--- config.mk ---
export PLATFORM = ihp-sg13g2
export DESIGN_NAME = fifo_wr_arbiter
export DESIGN_NICKNAME = d
export VERILOG_FILES = /design/src/rtl/fifo_arb_pkg.sv /design/src/rtl/fifo_rr_pick.sv /design/src/rtl/fifo_wr_arbiter.sv
export SDC_FILE = /design/constraint.sdc
export NUM_CORES = 1
export LEC_CHECK = 0
export ABC_CLOCK_PERIOD_IN_PS = 2400
export BUFFER_PORTS_ARGS = -buffer_cell sg13g2_buf_2
export CORE_AREA = 18 18 81 84
export DETAILED_ROUTE_END_ITERATION = 10
export DIE_AREA = 0 0 99 102
export MAX_ROUTING_LAYER = Metal4
export PLACE_DENSITY = 0.8
export SLEW_MARGIN = 20
export SYNTH_ARGS = -nofsm -noshare
export SYNTH_HDL_FRONTEND = slang
export SYNTH_HIERARCHICAL = 1
export SYNTH_SLANG_ARGS = --single-unit
export TNS_END_PERCENT = 1
--- constraint.sdc ---
create_clock -name wclk -period 2.4 [get_ports wclk]
set_input_delay 0.12 -clock wclk [delete_from_list [all_inputs] [get_ports wclk]]
set_output_delay 0.12 -clock wclk [all_outputs]
set_load 0.01 [all_outputs]
--- src/rtl/fifo_arb_pkg.sv ---
// ---------------------------------------------------------------------------
// fifo_arb_pkg
//   Shared types and constants for the async-FIFO write-side arbiter.
//
//   Contents:
//     arb_state_t  arbiter state (ARB_IDLE, ARB_OWN)
//     STALL_CW     width of the optional stall counter
//     STALL_MAX    saturation value of the stall counter
// ---------------------------------------------------------------------------
package fifo_arb_pkg;

    typedef enum logic {
        ARB_IDLE = 1'b0,
        ARB_OWN  = 1'b1
    } arb_state_t;

    localparam int STALL_CW = 16;

    localparam logic [STALL_CW-1:0] STALL_MAX = {STALL_CW{1'b1}};

endpackage

--- src/rtl/fifo_rr_pick.sv ---
// ---------------------------------------------------------------------------
// fifo_rr_pick
//   Combinational rotate-priority picker. It returns the first set bit of
//   mask, scanning from ptr+1 upwards and wrapping modulo NREQ. The bit at
//   ptr itself is examined last. This lets a lone requester win again when
//   it was the previous holder.
//
//   Parameters:
//     NREQ   number of mask bits (>=2)
//     OW     index width, $clog2(NREQ)
//   Ports:
//     mask   in   NREQ   candidate bits
//     ptr    in   OW     last served index (lowest priority)
//     idx    out  OW     chosen index, 0 when nothing is set
//     valid  out  1      1 when any mask bit is set
// ---------------------------------------------------------------------------
module fifo_rr_pick #(
    parameter int NREQ = 4,
    parameter int OW   = $clog2(NREQ)
) (
    input  logic [NREQ-1:0] mask,
    input  logic [OW-1:0]   ptr,
    output logic [OW-1:0]   idx,
    output logic            valid
);

    // Walk the offsets 1..NREQ from ptr. The first hit wins, and later hits
    // are ignored once valid is set.
    always_comb begin
        int          cand;
        logic [OW-1:0] cand_idx;
        idx      = '0;
        valid    = 1'b0;
        cand     = 0;
        cand_idx = '0;
        for (int k = 1; k <= NREQ; k++) begin
            cand     = (int'(ptr) + k) % NREQ;
            cand_idx = OW'(cand);
            if (!valid && mask[cand_idx]) begin
                valid = 1'b1;
                idx   = cand_idx;
            end
        end
    end

endmodule

--- src/rtl/fifo_wr_arbiter.sv ---
// ---------------------------------------------------------------------------
// fifo_wr_arbiter
//   Shares the write port on the write-clock side of the async FIFO among
//   NREQ requesters. It uses round-robin arbitration with bursts of at most
//   MAX_BURST words. It lives entirely in the wclk domain.
//
//   winc is a combinational function of the current owner's request and the
//   registered wfull flag. Because of this, a write is never issued against a
//   stale full indication.
//
//   Optional feature (macro FIFO_ARB_STALL_CNT_EN):
//     When the macro is defined, stall_cnt counts cycles in which the owner
//     wants to write but is blocked by wfull. The count saturates at 16'hFFFF.
//     When the macro is undefined, stall_cnt is tied to zero and no counter
//     flops exist.
//
//   Parameters:
//     NREQ       number of requesters (>=2)
//     DSIZE      FIFO data width
//     MAX_BURST  max words per grant before forced re-arbitration (>=1)
//     OW         owner index width (derived)
//     BCW        beat counter width (derived)
//   Ports:
//     wclk       in   1           write-domain clock
//     wrst       in   1           asynchronous active-high reset
//     req        in   NREQ        per-requester write request, held until ack
//     req_data   in   NREQ*DSIZE  packed data, requester i at [i*DSIZE +: DSIZE]
//     ack        out  NREQ        one-hot, word of requester i accepted
//     wfull      in   1           FIFO full flag
//     winc       out  1           FIFO write enable
//     wdata      out  DSIZE       FIFO write data (0 when not busy)
//     owner      out  OW          current grant holder
//     busy       out  1           1 while in the OWN state
//     stall_cnt  out  16          owner-blocked-by-full cycle count
// ---------------------------------------------------------------------------
module fifo_wr_arbiter
    import fifo_arb_pkg::*;
#(
    parameter int NREQ      = 4,
    parameter int DSIZE     = 8,
    parameter int MAX_BURST = 4,
    parameter int OW        = $clog2(NREQ),
    parameter int BCW       = $clog2(MAX_BURST + 1)
) (
    input  logic                  wclk,
    input  logic                  wrst,
    input  logic [NREQ-1:0]       req,
    input  logic [NREQ*DSIZE-1:0] req_data,
    output logic [NREQ-1:0]       ack,
    input  logic                  wfull,
    output logic                  winc,
    output logic [DSIZE-1:0]      wdata,
    output logic [OW-1:0]         owner,
    output logic                  busy,
    output logic [STALL_CW-1:0]   stall_cnt
);

    localparam logic [BCW-1:0] BEAT_LAST = BCW'(MAX_BURST - 1);
    localparam logic [OW-1:0]  PTR_INIT  = OW'(NREQ - 1);

    arb_state_t       state;
    arb_state_t       state_nx;
    logic [OW-1:0]    owner_nx;
    logic [OW-1:0]    rr_ptr;
    logic [OW-1:0]    rr_ptr_nx;
    logic [BCW-1:0]   beat;
    logic [BCW-1:0]   beat_nx;

    logic [DSIZE-1:0] data_arr [NREQ];
    logic [NREQ-1:0]  owner_onehot;
    logic             owner_req;
    logic             release_grant;

    logic [OW-1:0]    pick_ptr;
    logic [NREQ-1:0]  pick_mask;
    logic [OW-1:0]    pick_idx;
    logic             pick_valid;

    // Unpack the flat data bus so that the owner can index it directly.
    for (genvar g = 0; g < NREQ; g++) begin : g_unpack
        assign data_arr[g] = req_data[g*DSIZE +: DSIZE];
    end

    assign owner_onehot = NREQ'(1) << owner;
    assign owner_req    = req[owner];

    // A single picker serves both cases. In IDLE it scans from rr_ptr. On a
    // release in OWN it scans from the current owner, which is the value
    // that rr_ptr is about to take. On a release, the owner's bit in req is
    // either already low (it dropped its request) or still high (burst
    // limit). In the burst-limit case the owner is scanned last, so it wins
    // again only if nobody else is asking. So req itself is the mask.
    assign pick_ptr  = (state == ARB_OWN) ? owner : rr_ptr;
    assign pick_mask = req;

    fifo_rr_pick #(
        .NREQ (NREQ),
        .OW   (OW)
    ) u_pick (
        .mask  (pick_mask),
        .ptr   (pick_ptr),
        .idx   (pick_idx),
        .valid (pick_valid)
    );

    // State register. Reset forces IDLE immediately. Any partial burst is
    // dropped and is not resumed.
    always_ff @(posedge wclk or posedge wrst) begin
        if (wrst) begin
            state  <= ARB_IDLE;
            owner  <= '0;
            rr_ptr <= PTR_INIT;
            beat   <= '0;
        end else begin
            state  <= state_nx;
            owner  <= owner_nx;
            rr_ptr <= rr_ptr_nx;
            beat   <= beat_nx;
        end
    end

    // Release happens when the owner withdraws its request (even while
    // stalled on full) or when it lands its last permitted beat.
    assign release_grant = busy & (~owner_req | (winc & (beat == BEAT_LAST)));

    // Next-state logic. A release chains straight into the next owner in the
    // same cycle, so a handover costs no idle cycle.
    always_comb begin
        state_nx  = state;
        owner_nx  = owner;
        rr_ptr_nx = rr_ptr;
        beat_nx   = beat;
        case (state)
            ARB_IDLE: begin
                if (pick_valid) begin
                    state_nx = ARB_OWN;
                    owner_nx = pick_idx;
                    beat_nx  = '0;
                end
            end
            ARB_OWN: begin
                if (release_grant) begin
                    rr_ptr_nx = owner;
                    beat_nx   = '0;
                    if (pick_valid) begin
                        owner_nx = pick_idx;
                    end else begin
                        state_nx = ARB_IDLE;
                    end
                end else if (winc) begin
                    beat_nx = beat + BCW'(1);
                end
            end
            default: begin
                state_nx = ARB_IDLE;
            end
        endcase
    end

    // Outputs are decoded from the current state and live inputs. wfull is
    // already registered upstream, so gating winc with it combinationally is
    // safe.
    always_comb begin
        busy  = (state == ARB_OWN);
        winc  = busy & owner_req & ~wfull;
        ack   = winc ? owner_onehot : '0;
        wdata = busy ? data_arr[owner] : '0;
    end

`ifdef FIFO_ARB_STALL_CNT_EN
    logic [STALL_CW-1:0] stall_q;

    // Count owner-blocked cycles. The counter saturates instead of wrapping,
    // so a long stall never looks short.
    always_ff @(posedge wclk or posedge wrst) begin
        if (wrst) begin
            stall_q <= '0;
        end else if (busy && owner_req && wfull && (stall_q != STALL_MAX)) begin
            stall_q <= stall_q + STALL_CW'(1);
        end
    end

    assign stall_cnt = stall_q;
`else
    assign stall_cnt = '0;
`endif

`ifndef SYNTHESIS
    a_ack_onehot : assert property (@(posedge wclk) disable iff (wrst) $onehot0(ack));
    a_no_full_write : assert property (@(posedge wclk) disable iff (wrst) winc |-> !wfull);
    a_beat_bound : assert property (@(posedge wclk) disable iff (wrst) beat <= BEAT_LAST);
`endif

endmodule

==> impl_metrics.env, run 1 <==
export IMPL_status="finished clean"
export IMPL_p_int_uw=594
export IMPL_ys_seq_area_frac=0.238
export IMPL_overflow=0
export IMPL_ir_drop_mv=1.99
export IMPL_rsz0062_at_grt="no"
export IMPL_seqPwrFrac=0.322
export IMPL_period_share=0.633
export IMPL_switchingPower_uw=293
export IMPL_setup_tns_final_ns=0
export IMPL_sw_frac_of_total=0.330
export IMPL_min_path_cells=3
export IMPL_drv_fanout=0
export IMPL_io_buffers=54
export IMPL_syn_avg_cell_area_sq_um=14.8
export IMPL_post_drt_wl_per_cell_um=26.8
export IMPL_postCtsSetupRepairBufs=0
export IMPL_clk_pin_slew_worst_paths_ns=0.05
export IMPL_clock_skew_ns=0.00225
export IMPL_p_clk_frac=0.058
export IMPL_grt_antenna_before_repair=0
export IMPL_grt_max_degree=9
export IMPL_vias=908
export IMPL_clockBufferDepth=2
export IMPL_cap_viol_max_count=0
export IMPL_critPathKind="reg2out"
export IMPL_hold_viol=0
export IMPL_place_inst=164
export IMPL_clk_latency_ns=0.15
export IMPL_gp_congestion=0.647
export IMPL_wirelength_mm=4.47
export IMPL_tightestPinTransition_ns=0.264
export IMPL_multi_input_area_sq_um=994
export IMPL_setup_viol=0
export IMPL_syn_inst=111
export IMPL_die_h_um=102
export IMPL_drtIter0Drc=68
export IMPL_grt_first_pass_wirelength_mm=6.52
export IMPL_ioPinCount=71
export IMPL_row_count=17
export IMPL_ctsResizeCount=0
export IMPL_synth_cell_types=23
export IMPL_fmax_ghz=0.659
export IMPL_start_util=0.410
export IMPL_path_max_fanout=8
export IMPL_final_nets=208
export IMPL_die_w_um=99
export IMPL_cp_cell_sequence="buf_1 > buf_1 > mux4_1 > and2_1 > buf_2"
export IMPL_netlist_area_sq_mm=0.00164
export IMPL_slew_headroom=0.895
export IMPL_metal4WireLength_um=18
export IMPL_register_area_sq_um=392
export IMPL_wl_metal3_mm=1.76
export IMPL_num_fill_cells=245
export IMPL_start_kind="register"
export IMPL_dr_pass1_iters=4
export IMPL_final_max_slew_viol_count=0
export IMPL_cts_sinks=8
export IMPL_cts_hold_buf=0
export IMPL_ys_seq_elements=8
export IMPL_period_needed_ns=1.52
export IMPL_drive_gt1_frac=0.347
export IMPL_cts_tree="done"
export IMPL_path_common_cell="buf_1"
export IMPL_grt_pass1_vias=920
export IMPL_gr_usage_all_layers=0.0821
export IMPL_pwr_share_comb=0.621
export IMPL_cts_made_buffers=3
export IMPL_p_leak_nw=129
export IMPL_yosysWarnings=4
export IMPL_core_sq_mm=0.00401
export IMPL_fin_cells=167
export IMPL_n_tap_cell=0
export IMPL_crit_slowest_cell="mux4_1"
export IMPL_cp_required_ns=2.28
export IMPL_cpPeakStageDelay_ns=0.30
export IMPL_worstPathArrival_ns=1.40
export IMPL_postRouteAntennaNets=0
export IMPL_die_area_sq_mm=0.0101
export IMPL_worst_setup_path_end_kind="primary output"
export IMPL_area_growth_pct=28.1
export IMPL_wl_metal2_mm=2.69
export IMPL_drcViolationCount=0
export IMPL_cts_root_buf="buf_2"
export IMPL_n_antenna_cell=0
export IMPL_post_dp_hpwl_mm=3.95
export IMPL_final_util=0.525
export IMPL_htree_levels=1
export IMPL_hp_class="in2reg"
export IMPL_r2r_cells=10
export IMPL_viasPerCell=5.44
export IMPL_power_density_mw_per_mm2=421
worst max-delay path: cells and delay by family, from the launching register on:
family,cells,cell delay (ns)
DFF,1,0.28
and+or+nand+nor,1,0.08
muxes,1,0.30
buffers and inverters,3,0.58
area by class of cell:
class | instances | area share
Tie cell | 16 | 0.0551
Timing Repair Buffer | 60 | 0.253
Clock buffer | 3 | 0.0129
Inverter | 8 | 0.0207
Multi-Input combinational cell | 72 | 0.472
Sequential cell | 8 | 0.186
through the flow:
step                hold slack (ns)  total power [mW]  cell area, sq um  setup slack (ns)
global placement              0.300             0.819              2080              1.09
floorplan                     0.279             0.716              1750              1.11
CTS                           0.237             0.886              2110             0.868
detailed placement            0.300             0.833              2080              1.05
finish                        0.242             0.887              2110             0.882
global route                  0.244             0.941              2110             0.776
power by group through the flow:
stage / registers, mW / clock network [mW] / logic [mW]
after floorplan: 0.268 / 0 / 0.448
after global placement: 0.284 / 0 / 0.535
after detailed placement: 0.287 / 0 / 0.546
after CTS: 0.285 / 0.0525 / 0.548
after global routing: 0.291 / 0.0586 / 0.592
final: 0.285 / 0.0511 / 0.550
placed cells by master (no fill, tap or decap), types with 3 or more instances in the layout:
cell / synthesis / routed
mux2_1: 5 / 5
tielo: 1 / 16
nand2_1: 3 / 3
nor2b_1: 5 / 5
buf_1: 19 / 6
dfrbpq_1: 8 / 8
nand2b_1: 4 / 4
and2_1: 10 / 10
o21ai_1: 12 / 12
and4_1: 4 / 4
nor2_1: 5 / 5
mux4_1: 9 / 9
inv_1: 8 / 8
buf_2: 1 / 57
a21oi_1: 7 / 7
final timing paths:
kind                                from         to  slack [ns]
worst max-delay path            owner[0]   wdata[5]        0.88
worst min-delay path               wfull    beat[0]        0.24
worst max register to register      busy   owner[1]        1.03
worst min register to register   beat[2]    beat[2]        0.31
max in group asynchronous           wrst    beat[2]        2.03
min in group asynchronous           wrst  rr_ptr[1]        0.34
kinds of logic after synthesis:
logic type | share of synthesized area
flops | 0.238
buf+inv | 0.152
compound gates | 0.142
simple gates | 0.199
other cells | 0.00442
mux | 0.264
sequential cells by signal (all words and copies together) (netlist names):
register and count:
beat 3, rr_ptr 2, busy 1, owner 2
synth_stat cells:
master / n / share of area
buf_1: 19 / 0.084
o21ai_1: 12 / 0.066
and2_1: 10 / 0.055
mux4_1: 9 / 0.21
dfrbpq_1: 8 / 0.24
inv_1: 8 / 0.026
a21oi_1: 7 / 0.039
mux2_1: 5 / 0.055
nor2_1: 5 / 0.022
nor2b_1: 5 / 0.028
and4_1: 4 / 0.035
nand2b_1: 4 / 0.022
nand2_1: 3 / 0.013
a21o_1: 2 / 0.015
a22oi_1: 2 / 0.013
a221oi_1: 1 / 0.0088
buf_16: 1 / 0.028
buf_2: 1 / 0.0055
buf_4: 1 / 0.0088
nand2_2: 1 / 0.0066
nand3b_1: 1 / 0.0077
or4_1: 1 / 0.0088
tielo: 1 / 0.0044
per-layer routing:
metal / GRT usage / part of all wire / vias up
Metal4: 0 / 0.0040 / 0
Metal1: - / - / 488
Metal2: 0.169 / 0.60 / 412
Metal5: - / 0 / -
Metal3: 0.0784 / 0.39 / 8
Power figures use the tool's default switching activity.
==> inputs of run 2 (changes only) <==
- ABC_CLOCK_PERIOD_IN_PS: 2400 -> 1580
- clock period: 2.4 -> 1.58 ns (I/O delays scaled with it)
==> run 2 against run 1 <==
Net effect:
- clock power is 65% higher
- routed wire length up 8.5%
- clock-buffer cell count is the same
- critical endpoint is now wdata[6]
- largest power group unchanged
- sequential share of layout area is 0.096 points lower
- total power up 54%
- register-to-register slack worse by 0.63 ns
- first-iteration DRC count up 74%
- critical path depth unchanged
- cell count is 0.60% higher
- critical path type unchanged
- worst hold slack worse by 0.051 ns
==> impl_metrics.env, run 2 (synthesized netlist as in run 1, its figures left out) <==
export IMPL_ioPinCount=71
export IMPL_gp_congestion=0.655
export IMPL_wirelength_mm=4.85
export IMPL_start_kind="register"
export IMPL_pwr_share_comb=0.628
export IMPL_p_leak_nw=128
export IMPL_row_count=17
export IMPL_layout_setup_ws_ns=0.257
export IMPL_io_buffers=54
export IMPL_status="finished clean"
export IMPL_final_common_cell="buf_2"
export IMPL_area_growth_pct=28.8
export IMPL_hold_viol=0
export IMPL_critPathKind="reg2out"
export IMPL_drive_gt1_frac=0.357
export IMPL_final_max_slew_viol_count=0
export IMPL_ctsResizeCount=0
export IMPL_ir_drop_mv=3.99
export IMPL_n_tap_cell=0
export IMPL_die_h_um=102
export IMPL_grt_max_degree=9
export IMPL_seqPwrFrac=0.311
export IMPL_most_common_layout_cells="buf_2, tielo, o21ai_1, and2_1, mux4_1"
export IMPL_cts_root_buf="buf_2"
export IMPL_dr_pass1_iters=4
export IMPL_grt_pass1_vias=981
export IMPL_postCtsSetupRepairBufs=0
export IMPL_tightestPinTransition_ns=0.221
export IMPL_worst_setup_path_end_kind="primary output"
export IMPL_slew_headroom=0.912
export IMPL_final_util=0.528
export IMPL_largest_register="beat"
export IMPL_hp_class="in2reg"
export IMPL_p_int_uw=908
export IMPL_overflow=0
export IMPL_final_nets=209
export IMPL_drv_fanout=0
export IMPL_clock_skew_ns=0.000603
export IMPL_setup_tns_final_ns=0
export IMPL_sw_frac_of_total=0.336
export IMPL_cap_viol_max_count=0
export IMPL_die_w_um=99
export IMPL_htree_levels=1
export IMPL_path_max_fanout=7
export IMPL_start_util=0.410
export IMPL_clk_pin_slew_worst_paths_ns=0.05
export IMPL_period_share=0.837
export IMPL_postRouteAntennaNets=0
export IMPL_drtIter0Drc=118
export IMPL_n_antenna_cell=0
export IMPL_reg_largest_list="beat (3), owner (2), rr_ptr (2)"
export IMPL_cts_hold_buf=0
export IMPL_largest_reg_flops=3
export IMPL_power_density_mw_per_mm2=646
export IMPL_cts_made_buffers=3
export IMPL_die_area_sq_mm=0.0101
export IMPL_grt_antenna_before_repair=0
export IMPL_drcViolationCount=0
export IMPL_gr_usage_all_layers=0.0897
export IMPL_switchingPower_uw=459
export IMPL_p_clk_frac=0.062
export IMPL_setup_viol=0
export IMPL_vias=945
export IMPL_clockBufferDepth=2
export IMPL_cts_sinks=8
export IMPL_grt_first_pass_wirelength_mm=7.05
export IMPL_period_needed_ns=1.32
export IMPL_post_dp_hpwl_mm=4.17
export IMPL_rsz0062_at_grt="no"
export IMPL_core_sq_mm=0.00401
export IMPL_cts_tree="done"
export IMPL_fmax_ghz=0.756
export IMPL_worstPathArrival_ns=1.24
export IMPL_clk_latency_ns=0.15
export IMPL_post_drt_wl_per_cell_um=28.9
export IMPL_viasPerCell=5.63
export IMPL_cp_required_ns=1.50
export IMPL_pre_cts_slack_ns=0.431
==> run 2: cell count changes in the layout (fill, tap and decap cells not counted) <==
cell	previous run	this run
buf_2	57	59
buf_1	6	5
==> run 2: metrics by stage <==
step	power (mW)	cells	hold WS [ns]	cell area (sq um)
final	1.37	168	0.190	2120
after global routing	1.44	168	0.194	2120
after CTS	1.36	168	0.187	2120
after detailed placement	1.28	165	0.299	2090
after global placement	1.24	165	0.300	2090
after floorplan	1.09	126	0.201	1750
==> run 2: critical path, stage by stage, from the launching register on <==
cell and delay (ns):
dfrbpq_1 0.27, buf_2 0.19, buf_2 0.20, mux4_1 0.27, and2_1 0.09, buf_2 0.08
==> run 2: layout make-up <==
class                      instances  area (sq um)
fill                             245          1890
multi-input combinational         72           994
timing repair buffer              61           544
sequential                         8           392
tie                               16           116
inverter                           8          43.5
clock buffer                       3          27.2
==> run 2: path summary, 6_finish.rpt <==
check / startpoint / endpoint / slack (ns) / cells after the start
max: owner[0] / wdata[6] / 0.26 / 5
min: wfull / beat[0] / 0.19 / 3
max reg2reg: busy / owner[0] / 0.40 / 7
min reg2reg: rr_ptr[1] / rr_ptr[1] / 0.32 / 2
max in group asynchronous: wrst / owner[0] / 1.25 / 2
min in group asynchronous: wrst / beat[0] / 0.31 / 2
==> run 2: power groups by stage <==
stage | clock network [mW] | logic (mW) | registers [mW]
after floorplan | 0 | 0.681 | 0.407
after global placement | 0 | 0.821 | 0.423
after detailed placement | 0 | 0.855 | 0.427
after CTS | 0.0835 | 0.858 | 0.423
after global routing | 0.0902 | 0.923 | 0.431
final | 0.0842 | 0.858 | 0.425
==> run 2: routing by layer <==
metal / global-route usage / wire length [um] / vias to the layer above
Metal5: - / 0 / -
Metal3: 0.0881 / 1820 / 33
Metal2: 0.175 / 2860 / 420
Metal1: - / - / 492
Metal4: 0.00611 / 173 / 0
